==> src/rtl/ch_queue_ext.sv <==
// Parametrised ready/valid FIFO: power-of-two depth, synchronous flush, occupancy flags,
// and an optional mode where a full queue accepts an enqueue whenever the consumer dequeues.
module ch_queue_ext #(
  parameter int unsigned DATA_WIDTH    = 4,
  parameter int unsigned DEPTH         = 4,
  parameter int unsigned AFULL_THRESH  = DEPTH - 1,
  parameter int unsigned AEMPTY_THRESH = 1,
  parameter int unsigned PIPE          = 0
) (
  input  logic                         clk,
  input  logic                         reset,
  input  logic                         io_flush,
  input  logic                         io_enq_valid,
  input  logic [DATA_WIDTH-1:0]        io_enq_data,
  output logic                         io_enq_ready,
  input  logic                         io_deq_ready,
  output logic                         io_deq_valid,
  output logic [DATA_WIDTH-1:0]        io_deq_data,
  output logic [$clog2(DEPTH):0]       io_size,
  output logic                         io_almost_full,
  output logic                         io_almost_empty
);

  localparam int unsigned AW = $clog2(DEPTH);
  localparam int unsigned PW = AW + 1;
  localparam logic [PW-1:0] AFULL_T  = PW'(AFULL_THRESH);
  localparam logic [PW-1:0] AEMPTY_T = PW'(AEMPTY_THRESH);
  localparam logic          PIPE_EN  = (PIPE != 0);

  logic [PW-1:0]         r_rd_ptr;
  logic [PW-1:0]         r_wr_ptr;
  logic [DATA_WIDTH-1:0] r_mem [DEPTH];

  logic w_empty;
  logic w_full;
  logic w_enq_fire;
  logic w_deq_fire;

  // Extra pointer MSB distinguishes full from empty when the indices match
  assign w_empty = (r_wr_ptr == r_rd_ptr);
  assign w_full  = (r_wr_ptr[AW-1:0] == r_rd_ptr[AW-1:0]) && (r_wr_ptr[AW] != r_rd_ptr[AW]);

  assign io_deq_valid = !w_empty && !io_flush;
  assign io_enq_ready = (!w_full || (PIPE_EN && io_deq_ready)) && !io_flush;

  assign w_enq_fire = io_enq_valid && io_enq_ready;
  assign w_deq_fire = io_deq_valid && io_deq_ready;

  // First-word-fall-through head; a pipelined full-queue write lands after this read
  assign io_deq_data = r_mem[r_rd_ptr[AW-1:0]];

  assign io_size         = r_wr_ptr - r_rd_ptr;
  assign io_almost_full  = (io_size >= AFULL_T);
  assign io_almost_empty = (io_size <= AEMPTY_T);

  always_ff @(posedge clk) begin
    if (w_enq_fire) begin
      r_mem[r_wr_ptr[AW-1:0]] <= io_enq_data;
    end
  end

  always_ff @(posedge clk or posedge reset) begin
    if (reset) begin
      r_rd_ptr <= '0;
      r_wr_ptr <= '0;
    end else if (io_flush) begin
      r_rd_ptr <= '0;
      r_wr_ptr <= '0;
    end else begin
      if (w_enq_fire) begin
        r_wr_ptr <= r_wr_ptr + PW'(1);
      end
      if (w_deq_fire) begin
        r_rd_ptr <= r_rd_ptr + PW'(1);
      end
    end
  end

endmodule

==> config.mk <==
export PLATFORM = ihp-sg13g2
export DESIGN_NAME = ch_queue_ext
export DESIGN_NICKNAME = d
export VERILOG_FILES = /design/src/rtl/ch_queue_ext.sv
export SDC_FILE = /design/constraint.sdc
export NUM_CORES = 1
export LEC_CHECK = 0
export ABC_AREA = 1
export ABC_CLOCK_PERIOD_IN_PS = 1250
export BUFFER_PORTS_ARGS = -buffer_cell sg13g2_buf_2
export CAP_MARGIN = 25
export CORE_MARGIN = 20
export CORE_UTILIZATION = 35
export DETAILED_ROUTE_END_ITERATION = 12
export GPL_ROUTABILITY_DRIVEN = 0
export PLACE_DENSITY_LB_ADDON = 0.1
export SLEW_MARGIN = 5
export SYNTH_ARGS = -nofsm -noshare
export SYNTH_HDL_FRONTEND = slang
export SYNTH_SLANG_ARGS = --single-unit
==> constraint.sdc <==
create_clock -name clk -period 1.25 [get_ports clk]
set_clock_uncertainty 0.15 [all_clocks]
set_input_delay 0.1875 -clock clk [delete_from_list [all_inputs] [get_ports clk]]
set_output_delay 0.1875 -clock clk [all_outputs]
set_load 0.1 [all_outputs]
======== Yosys cells after proc, flatten, opt, wreduce, memory -nomap -nowiden ========
Memory sizes are Yosys's and may differ from the RTL's.
Index checks and enable logic that the tools add are counted.
cells by class
  $add $sub $neg .......................... 3
  order comparisons ....................... 2
  eq/ne operators ......................... 3
  multiplexer cells ....................... 6
  reduce and logical (&&, ||, !) cells .... 10
operators with widths
  operator             count
  $mux 3               4
  $add 3x1->3 const B  2
  $logic_and 1x1->1    5
  $reduce_bool 2->1    2
  $eq 3x3->1           1
  $ge 3x2->1 const B   1
  $le 3x1->1 const B   1
  $logic_not 1->1      3
  $sub 3x3->3          1
  $eq 2x2->1           1
  $mux 1               2
  $ne 1x1->1           1
storage, ports and cells
  register bits ........................... 6
  RAM bits ................................ 16
  input port bits ......................... 9
  output and inout bits ................... 11
  word-level logic and storage cells ...... 27
  memories ................................ 1
memories
  name   words  width  read ports  clocked after memory_dff  write ports  line  source
  r_mem  4      4      1           0                         1            32    logic [DATA_WIDTH-1:0] r_mem [DEPTH];

======== Logic depth before layout (Yosys ltp) ========
Gate-level depths: netlist of run 1.
  depth after elaboration ................. 7
  gate-level depth with buffers ........... 8
  mapped depth without buffers ............ 7

======== Worst setup path before layout of run 1 ========
OpenSTA, ideal clock, no wires.
  kind .................................... reg2out
  from .................................... register r_wr_ptr[1]
  to ...................................... output io_almost_full
  data arrival time ....................... 2.641 ns
  required time ........................... 0.912 ns
  slack ................................... -1.728 ns
  cell stages (with the launch flop) ...... 6
  path buffers ............................ 0
  cells stage by stage .................... dfrbpq_1 xnor2_1 a21oi_1 xor2_1 nor2_1 nor2_1
on the way
  word-level cells in the longest chain between the ends .. 2
RTL lines
  item                    line  source
  start, declared         31    logic [PW-1:0] r_wr_ptr;
  start signal, assigned  71    r_wr_ptr <= r_wr_ptr + PW'(1);
  $sub 3x3->3             52    assign io_size = r_wr_ptr - r_rd_ptr;
  via io_size[2]          19    output logic [$clog2(DEPTH):0] io_size,
  $ge 3x2->1              53    assign io_almost_full = (io_size >= AFULL_T);
  end, declared           20    output logic io_almost_full,
The timed path passes the listed nets, and every way through them passes these cells.

======== Final worst setup path of run 1 ========
  from .................................... register r_wr_ptr[1]
  to ...................................... memory r_mem[0][2]
on the way
  word-level cells in the longest chain between the ends .. 7
RTL lines
  item                          line  source
  $eq 2x2->1                    41    assign w_full = (r_wr_ptr[AW-1:0] == r_rd_ptr[AW-1:0]) && (r_wr_ptr[AW] != r_rd_ptr[AW]);
  $logic_and 1x1->1             41
  $logic_not 1->1               44    assign io_enq_ready = (!w_full || (PIPE_EN && io_deq_ready)) && !io_flush;
  $logic_and 1x1->1             44
  $logic_and 1x1->1             46    assign w_enq_fire = io_enq_valid && io_enq_ready;
  $mux 1                        57    if (w_enq_fire) begin
  $mux 1 (implied by the code)  58    r_mem[r_wr_ptr[AW-1:0]] <= io_enq_data;
  end, declared                 32
Several ways; a longest one is shown, not always the timed one.

==> results of run 1 <==
layer usage:
metal | share of wire, % | track usage, %
Metal5 | 0 | 0
Metal4 | 3.6 | 0
Metal2 | 58 | 14.21
Metal3 | 39 | 6.832
cells in the final DEF, fill, tap and decap left out:
master    count
a21oi_1       1
a21oi_2       2
a22oi_1       4
buf_1        25
buf_16        8
buf_2        18
buf_4         9
buf_8         6
dfrbpq_1     18
dfrbpq_2      4
inv_1         8
inv_2         5
inv_4         1
nand2_1      27
nand2_2      16
nand2b_1      1
nand3_1      19
nand4_1       4
nor2_1        8
nor2_2        8
nor2b_2       2
nor3_2        1
o21ai_1      14
tiehi        16
xnor2_1       4
xor2_1        3
how the worst max path moves through the flow:
stage                                        to                    start  slack (ns)
final                     r_mem[0][2]$_DFFE_PP_  r_wr_ptr[1]$_DFFE_PP0P_       -0.18
after global routing      r_mem[0][2]$_DFFE_PP_  r_rd_ptr[1]$_DFFE_PP0P_       -0.27
after CTS                        io_almost_full  r_rd_ptr[1]$_DFFE_PP0P_       -0.20
after detailed placement  r_mem[2][2]$_DFFE_PP_  r_wr_ptr[1]$_DFFE_PP0P_       -0.02
after global placement           io_deq_data[1]  r_rd_ptr[1]$_DFFE_PP0P_       -0.02
after floorplan                  io_almost_full  r_wr_ptr[1]$_DFFE_PP0P_       -1.21
logic make-up after synthesis:
group	share of synthesized area [%]
and+or+nand+nor	31.40
AOI/OAI and AO/OA	8.928
DFF	48.69
other	0.3279
xor gates and xnor gates	4.590
buffers and inverters	6.066
power groups by stage:
stage                     combinational (µW)  clock [µW]  sequential [µW]
after floorplan                          717           0             1220
after global placement                  1260           0             1250
after detailed placement                1280           0             1260
after CTS                               1370         325             1250
after global routing                    1470         363             1260
final                                   1400         314             1250
flip-flops by register name, indices dropped and copies added, names as in the netlist:
| register | count |
|---|---|
| r_rd_ptr | 3 |
| r_mem | 16 |
| r_wr_ptr | 3 |
area by class of cell:
cell class,count,area [µm²]
repair buffers,61,907.2
tie cells,16,116.1
flip-flops and latches,22,1085
clock inverters,2,10.89
fillers,349,2624
multi-input cells,114,1092
clock buffers,5,72.58
inverters,12,79.83
critical path: stages (launching register included):
cell and delay, ns:
dfrbpq_2 0.20, xnor2_1 0.14, buf_2 0.13, buf_2 0.09
buf_1 0.07, nand3_1 0.13, buf_2 0.13, nand4_1 0.07
buf_4 0.12, nand2_1 0.05, nand2_1 0.04
repair_timing:
action	4_1_cts	5_1_grt
gates resized for setup	32	16
setup buffers	16	3
endpoints found under the setup margin	26	33
pin swaps	14	7
metrics by stage:
stage          power (µW)  area, µm²
3_3_place_gp         2516       2961
3_5_place_dp         2531       2961
5_1_grt              3094       3364
4_1_cts              2939       3262
2_1_floorplan        1941       2353
6_report             2968       3364
==> metrics.md, run 1 <==
| Metric | Value |
|---|---|
| Kind of critical path | register to register |
| Synth area leaders | dfrbpq_1, nand2_1, nand3_1, o21ai_1, nor2_1 |
| Hold Path End | r_mem[0][1]$_DFFE_PP_ |
| Top cells by count, synth | nand2_1, dfrbpq_1, nand3_1 |
| Number of nets in the layout | 241 |
| Worst r2r src | r_wr_ptr[1]$_DFFE_PP0P_ |
| Detail Placement HPWL | 3888 µm |
| Layout area overhead | 51.97% |
| TritonCTS clock tree | done |
| Pre-CTS WS | -0.01701 ns |
| TritonCTS Sinks | 22 |
| Clock latency on the worst-skew pair | approximately 0.19 ns |
| Worst Setup Start Kind | register |
| Overflow after GRT | 0 |
| Pwr per Cell Area | 882.2 nW/µm² |
| Sw Ratio | 33.65% |
| Chip height | around 120 µm |
| Unrepaired setup endpoints after global routing | true |
| Worst Max-Slew Pin Slew | between 0.2 and 0.25 ns |
| Hold Slack | 0.03716 ns |
| Final setup viols | 32 |
| Row cnt | 20 |
| Max-fanout violation count | 0 |
| Most common cell in the synthesized netlist | nand2_1 |
| Max_cap viols | 0 |
| Hold path depth | 3 |
| Max-slew violations | 0 |
| Worst Hold Class | primary input to register |
| Post-DRT Antenna Nets | 0 |
| Antenna violations before repair | 0 |
| Run status | complete, but fails checks |
| Syn Area/Cell | around 15 µm² |
| Initial Util | 36.97% |
| IO Count | 20 |
| Max clock buf depth | 2 |
| WL per Instance | 21.53 µm |
| Slew HR | 90.87% |
| Metal4 wire length | about 180 µm |
| Failing checks | negative setup slack |
| Yosys top cell by area | dfrbpq_1 |
| Worst reg2reg endpoint | r_mem[0][2]$_DFFE_PP_ |
| Post-route clock period utilization | 114.4% |
| Clock power frac | 10.6% |
| CTS Buf Count | 5 |
| CP Max Fanout | 4 |
| Mapped Area | 2214 µm² |
| Reg2reg setup slack | -0.18 ns |
| Register area share after synthesis | 48.69% |
| Drt total wl | 4994 µm |
| Share of the synthesized area in the top cell type | 48.69% |
| Post-route setup TNS | -4.017 ns |
| Seq pwr share | a little over two fifths |
| Die area | around 14000 µm² |
| Max IR drop VDD | 7.086 mV |
| Setup ws final | -0.1803 ns |
| Critical Path AT | 1.36 ns |
| DRC errors left | 0 |
| Fin crit period | 1.430 ns |
| Layout cell share with drive strength beyond 1 | 34.48% |
| Total Routing Usage GR | 5.012% |
| Metal2 Routed Length | 2872 µm |
| Crit. End Element | register |
| First-pass GRT wire length | 7754 µm |
| Worst r2r path cells | 10 |
| Combinational share of power | a little under half |
| Die Width | 119.5 µm |
| Metal3 WL post-DR | roughly 1900 µm |
| DRT Pass-1 Iters | 4 |
| Worst-path clk slew | 0.05 ns |
| Core area | roughly 6000 µm² |
| Leak Pwr | around 0.19 µW |
| Worst Path Required | roughly 1.2 ns |
| # hold bufs at CTS | 0 |
| Starting DRT DRC Count | 100 |
| Worst hold start | io_enq_data[1] |
| Final Hold Viols | 0 |
| Achievable Freq | 699.1 MHz |
| Htree depth | 2 |
| DR vias/cell | 5.328 |
| Placed Cells | about 210 |
| Syn Inst Count | ~150 |
| # Taps | 0 |
| Pin count of the biggest net entering global routing | 9 |
| Final core utilization | 56.18% |
| Synth warn | 1 |
| FF+latch count, synth | 22 |
| Post-synth top flop | dfrbpq_1 |
| Vias in the first global route | 1234 |
| Root Buffer | buf_4 |
| Diode count | 0 |
| Sw power | between 900 and 1000 µW |
| Synth cell types | 19 |
| Port Buffers | 19 |
| Pint | 1969 µW |
| Layout Cells excl Fill | roughly 230 |
| Via count | 1236 |
(Power assumes the default switching activity.)
==> run 2, diff against run 1 <==
--- a/config.mk
+++ b/config.mk
@@ -5,7 +5,6 @@
 export SDC_FILE = /design/constraint.sdc
 export NUM_CORES = 1
 export LEC_CHECK = 0
-export ABC_AREA = 1
 export ABC_CLOCK_PERIOD_IN_PS = 1250
 export BUFFER_PORTS_ARGS = -buffer_cell sg13g2_buf_2
 export CAP_MARGIN = 25
==> run 2 against run 1 <==
  * The run still ends with negative setup slack unresolved
  * Routed wire length decreased by 2.1%
  * Register-to-register slack improved by 0.03 ns
  * First-iteration DRC count decreased by 33%
  * Fmax increased by 1.9%
  * Design area increased by 9.0%
  * Power decreased by 16%
  * Final cell count decreased by 13%
  * Utilization increased by 4.3 points
  * Highest routed layer unchanged
==> metrics.md, run 2 <==
| Metric | Value |
|---|---|
| Clock power frac | 13.3% (+2.7 points) |
| Drt total wl | 4891 µm (-2.1%) |
| Syn Area/Cell | 19.82 µm² (+35%) |
| Final Hold Viols | 0 (unchanged) |
| # hold bufs at CTS | 0 (unchanged) |
| Critical path origin | r_rd_ptr[0]$_DFFE_PP0P_ |
| Worst Max-Slew Pin Slew | 0.2294 ns (+0.0004065 ns) |
| Synth warn | 1 (unchanged) |
| Final setup viols | 24 (-25%) |
| Metal2 Routed Length | 2783 µm (-3.1%) |
| Final core utilization | 60.48% (+4.3 points) |
| Reg2reg setup slack | -0.15 ns (+0.03 ns) |
| Pwr per Cell Area | 678.1 nW/µm² (-23%) |
| Sw Ratio | 27.48% (-6.2 points) |
| Yosys top cell by area | dfrbpq_1 |
| Unrepaired setup endpoints after global routing | true |
| CP Max Fanout | 4 (unchanged) |
| Crit. End Element | output port |
| Share of the synthesized area in the top cell type | 47.29% (-1.4 points) |
| Initial Util | 37.60% (+0.64 points) |
| Worst Setup EP | io_almost_empty |
| Die Width | 120.7 µm (+0.97%) |
| Number of nets in the layout | 210 (-13%) |
| Critical Path AT | 1.07 ns (-0.29 ns) |
| Worst-path clk slew | 0.05 ns (about the same) |
| Worst reg2reg endpoint | r_mem[1][2]$_DFFE_PP_ |
| Max_cap viols | 0 (unchanged) |
| Register area share after synthesis | 47.29% (-1.4 points) |
| Fin crit period | 1.403 ns (-0.02689 ns) |
| Slew HR | 90.85% (about the same) |
| Detail Placement HPWL | 3304 µm (-15%) |
| Max stage delay on crit path | 0.22 ns (+0.02 ns) |
| Total Routing Usage GR | 4.518% (-0.49 points) |
| Layout area overhead | 60.83% |
| Failing checks | negative setup slack |
| Critical-path cell list | nor2b_2 > buf_1 > or2_1 > a21oi_2 > o21ai_1 > buf_2 > buf_16 |
| Vias in the first global route | 1150 (-6.8%) |
| Worst Setup Start Kind | register |
| DRT Pass-1 Iters | 4 (unchanged) |
| Antenna violations before repair | 0 (unchanged) |
| Sw power | 682.9 µW (-32%) |
| Post-synth top flop | dfrbpq_1 |
| Starting DRT DRC Count | 67 (-33%) |
| DRC errors left | 0 (unchanged) |
| Seq pwr share | 47.2% (+5.1 points) |
| Metal4 wire length | 113 µm (-37%) |
| Row cnt | 20 (unchanged) |
| Max-slew violations | 0 (unchanged) |
| Uppermost layer routed | Metal4 |
| Pre-CTS WS | -0.1141 ns (-0.09712 ns) |
| Clock latency on the worst-skew pair | 0.19 ns (about the same) |
| Top cells by count, synth | dfrbpq_1, mux2_1, a21oi_1 |
| Syn Inst Count | 115 (-24%) |
| Hold path depth | 2 (-1) |
| Combinational share of power | 39.5% (-7.8 points) |
| Largest register FFs | 16 (unchanged) |
| Root Buffer | buf_4 |
| Post-route clock period utilization | 112.3% (-2.2 points) |
| Chip height | 120.7 µm (+0.97%) |
| IO Count | 20 (unchanged) |
| CP max stage cell | dfrbpq_2 |
| Leak Pwr | 0.1883 µW (+0.69%) |
| Max-fanout violation count | 0 (unchanged) |
| Pint | 1802 µW (-8.5%) |
| FF+latch count, synth | 22 (unchanged) |
| Most common cell in the synthesized netlist | dfrbpq_1 |
| WL per Instance | 24.21 µm (+12%) |
| Most frequent cells in the layout | buf_1, buf_2, mux2_1, dfrbpq_1, tiehi |
| Worst r2r path cells | 8 (-2) |
| Core area | 6060 µm² (+1.2%) |
| Achievable Freq | 712.5 MHz (+1.9%) |
| Port Buffers | 19 (unchanged) |
| Max clock buf depth | 2 (unchanged) |
| Metal3 WL post-DR | 1994 µm (+2.6%) |
| Mapped Area | 2279 µm² (+3.0%) |
| Pin count of the biggest net entering global routing | 9 (unchanged) |
| Worst hold start | io_enq_data[1] |
| Worst Path Required | 0.91 ns (-0.27 ns) |
| Die area | 14570 µm² (+2.0%) |
| Post-DRT Antenna Nets | 0 (unchanged) |
| Register area | 1089 µm² (+0.33%) |
| Synth area leaders | dfrbpq_1, mux2_1, mux4_1, a21oi_1, o21ai_1 |
| CTS Buf Count | 5 (unchanged) |
| Worst Hold Class | primary input to register |
| # Taps | 0 (unchanged) |
| First-pass GRT wire length | 7120 µm (-8.2%) |
| Max IR drop VDD | 6.720 mV (-5.2%) |
| TritonCTS clock tree | done |
| Kind of critical path | register to output port |
| Via count | 1127 (-8.8%) |
| DR vias/cell | 5.579 (+4.7%) |
| Overflow after GRT | 0 (unchanged) |
| Htree depth | 2 (unchanged) |
| Run status | complete, but fails checks |
| Commonest non-fill, non-tap cell in the layout | buf_1 |
| Fillers | 306 (-12%) |
| Area taken by multi-input logic gates | 1110 µm² (+1.7%) |
| TritonCTS Sinks | 22 (unchanged) |
| Layout cell share with drive strength beyond 1 | 35.64% (+1.2 points) |
| Worst r2r src | r_rd_ptr[1]$_DFFE_PP0P_ |
| Synth cell types | 25 (+6) |
| Setup ws final | -0.1534 ns (+0.02689 ns) |
| Diode count | 0 (unchanged) |
run 2: timing repair:
item,in CTS,in global routing
gates cloned,0,0
endpoints found under the setup margin,19,32
pin swaps,13,12
resized for setup,20,20
setup buffers,13,13
run 2: worst max-delay path, delay by kind of cell, from the launching register on:
family | cells | cell delay, ns
buf+inv | 3 | 0.29
simple gates | 2 | 0.23
flops | 1 | 0.22
compound gates | 2 | 0.13
run 2: area by class of cell:
type,count,share of cell area [%]
multi-input combinational,78,30.30
timing repair buffer,70,33.02
sequential,22,29.70
clock inverter,2,0.2970
inverter,8,1.337
tie,16,3.168
clock buffer,6,2.178
run 2: cells by family (layout without fill, tap and decap cells):
kind of cell    Yosys count  count (layout)  synth area share [%]
compound gates           21              21                 8.516
buf+inv                  14              86                 5.892
xor+xnor                  7               7                 4.459
mux                      20              20                 19.43
flops                    22              22                 47.29
other cells               1              16                0.3185
simple gates             30              30                 14.09
run 2: per-layer routing:
| layer | vias to the layer above | track usage [%] |
|---|---|---|
| Metal5 | - | 0 |
| Metal4 | 0 | 0 |
| Metal3 | 18 | 7.055 |
| Metal2 | 520 | 11.58 |
| Metal1 | 589 | - |
run 2: metrics by stage:
stage | setup TNS, ns | instance area [µm²] | power [µW] | hold slack, ns | cells
2_1_floorplan | -4.328 | 2478 | 1673 | 0.1485 | 130
3_3_place_gp | -0.3886 | 3144 | 2071 | 0.1584 | 169
3_5_place_dp | -0.5182 | 3144 | 2077 | 0.1606 | 169
4_1_cts | -1.326 | 3449 | 2450 | 0.04542 | 190
5_1_grt | -4.040 | 3665 | 2568 | 0.03852 | 202
6_report | -2.494 | 3665 | 2485 | 0.05272 | 202
run 2: worst min path at each step:
stage                            end  slack, ns
2_1_floorplan  r_mem[1][0]$_DFFE_PP_       0.15
3_3_place_gp   r_mem[0][0]$_DFFE_PP_       0.16
3_5_place_dp   r_mem[1][0]$_DFFE_PP_       0.16
4_1_cts        r_mem[3][1]$_DFFE_PP_       0.05
5_1_grt        r_mem[2][3]$_DFFE_PP_       0.04
6_report       r_mem[3][1]$_DFFE_PP_       0.05
run 2: power by group through the flow:
stage	Clock, µW	Combinational (µW)	Sequential (µW)
6_report	330	982	1170
2_1_floorplan	0	505	1170
5_1_grt	365	1020	1180
3_5_place_dp	0	896	1180
3_3_place_gp	0	891	1180
4_1_cts	335	942	1170
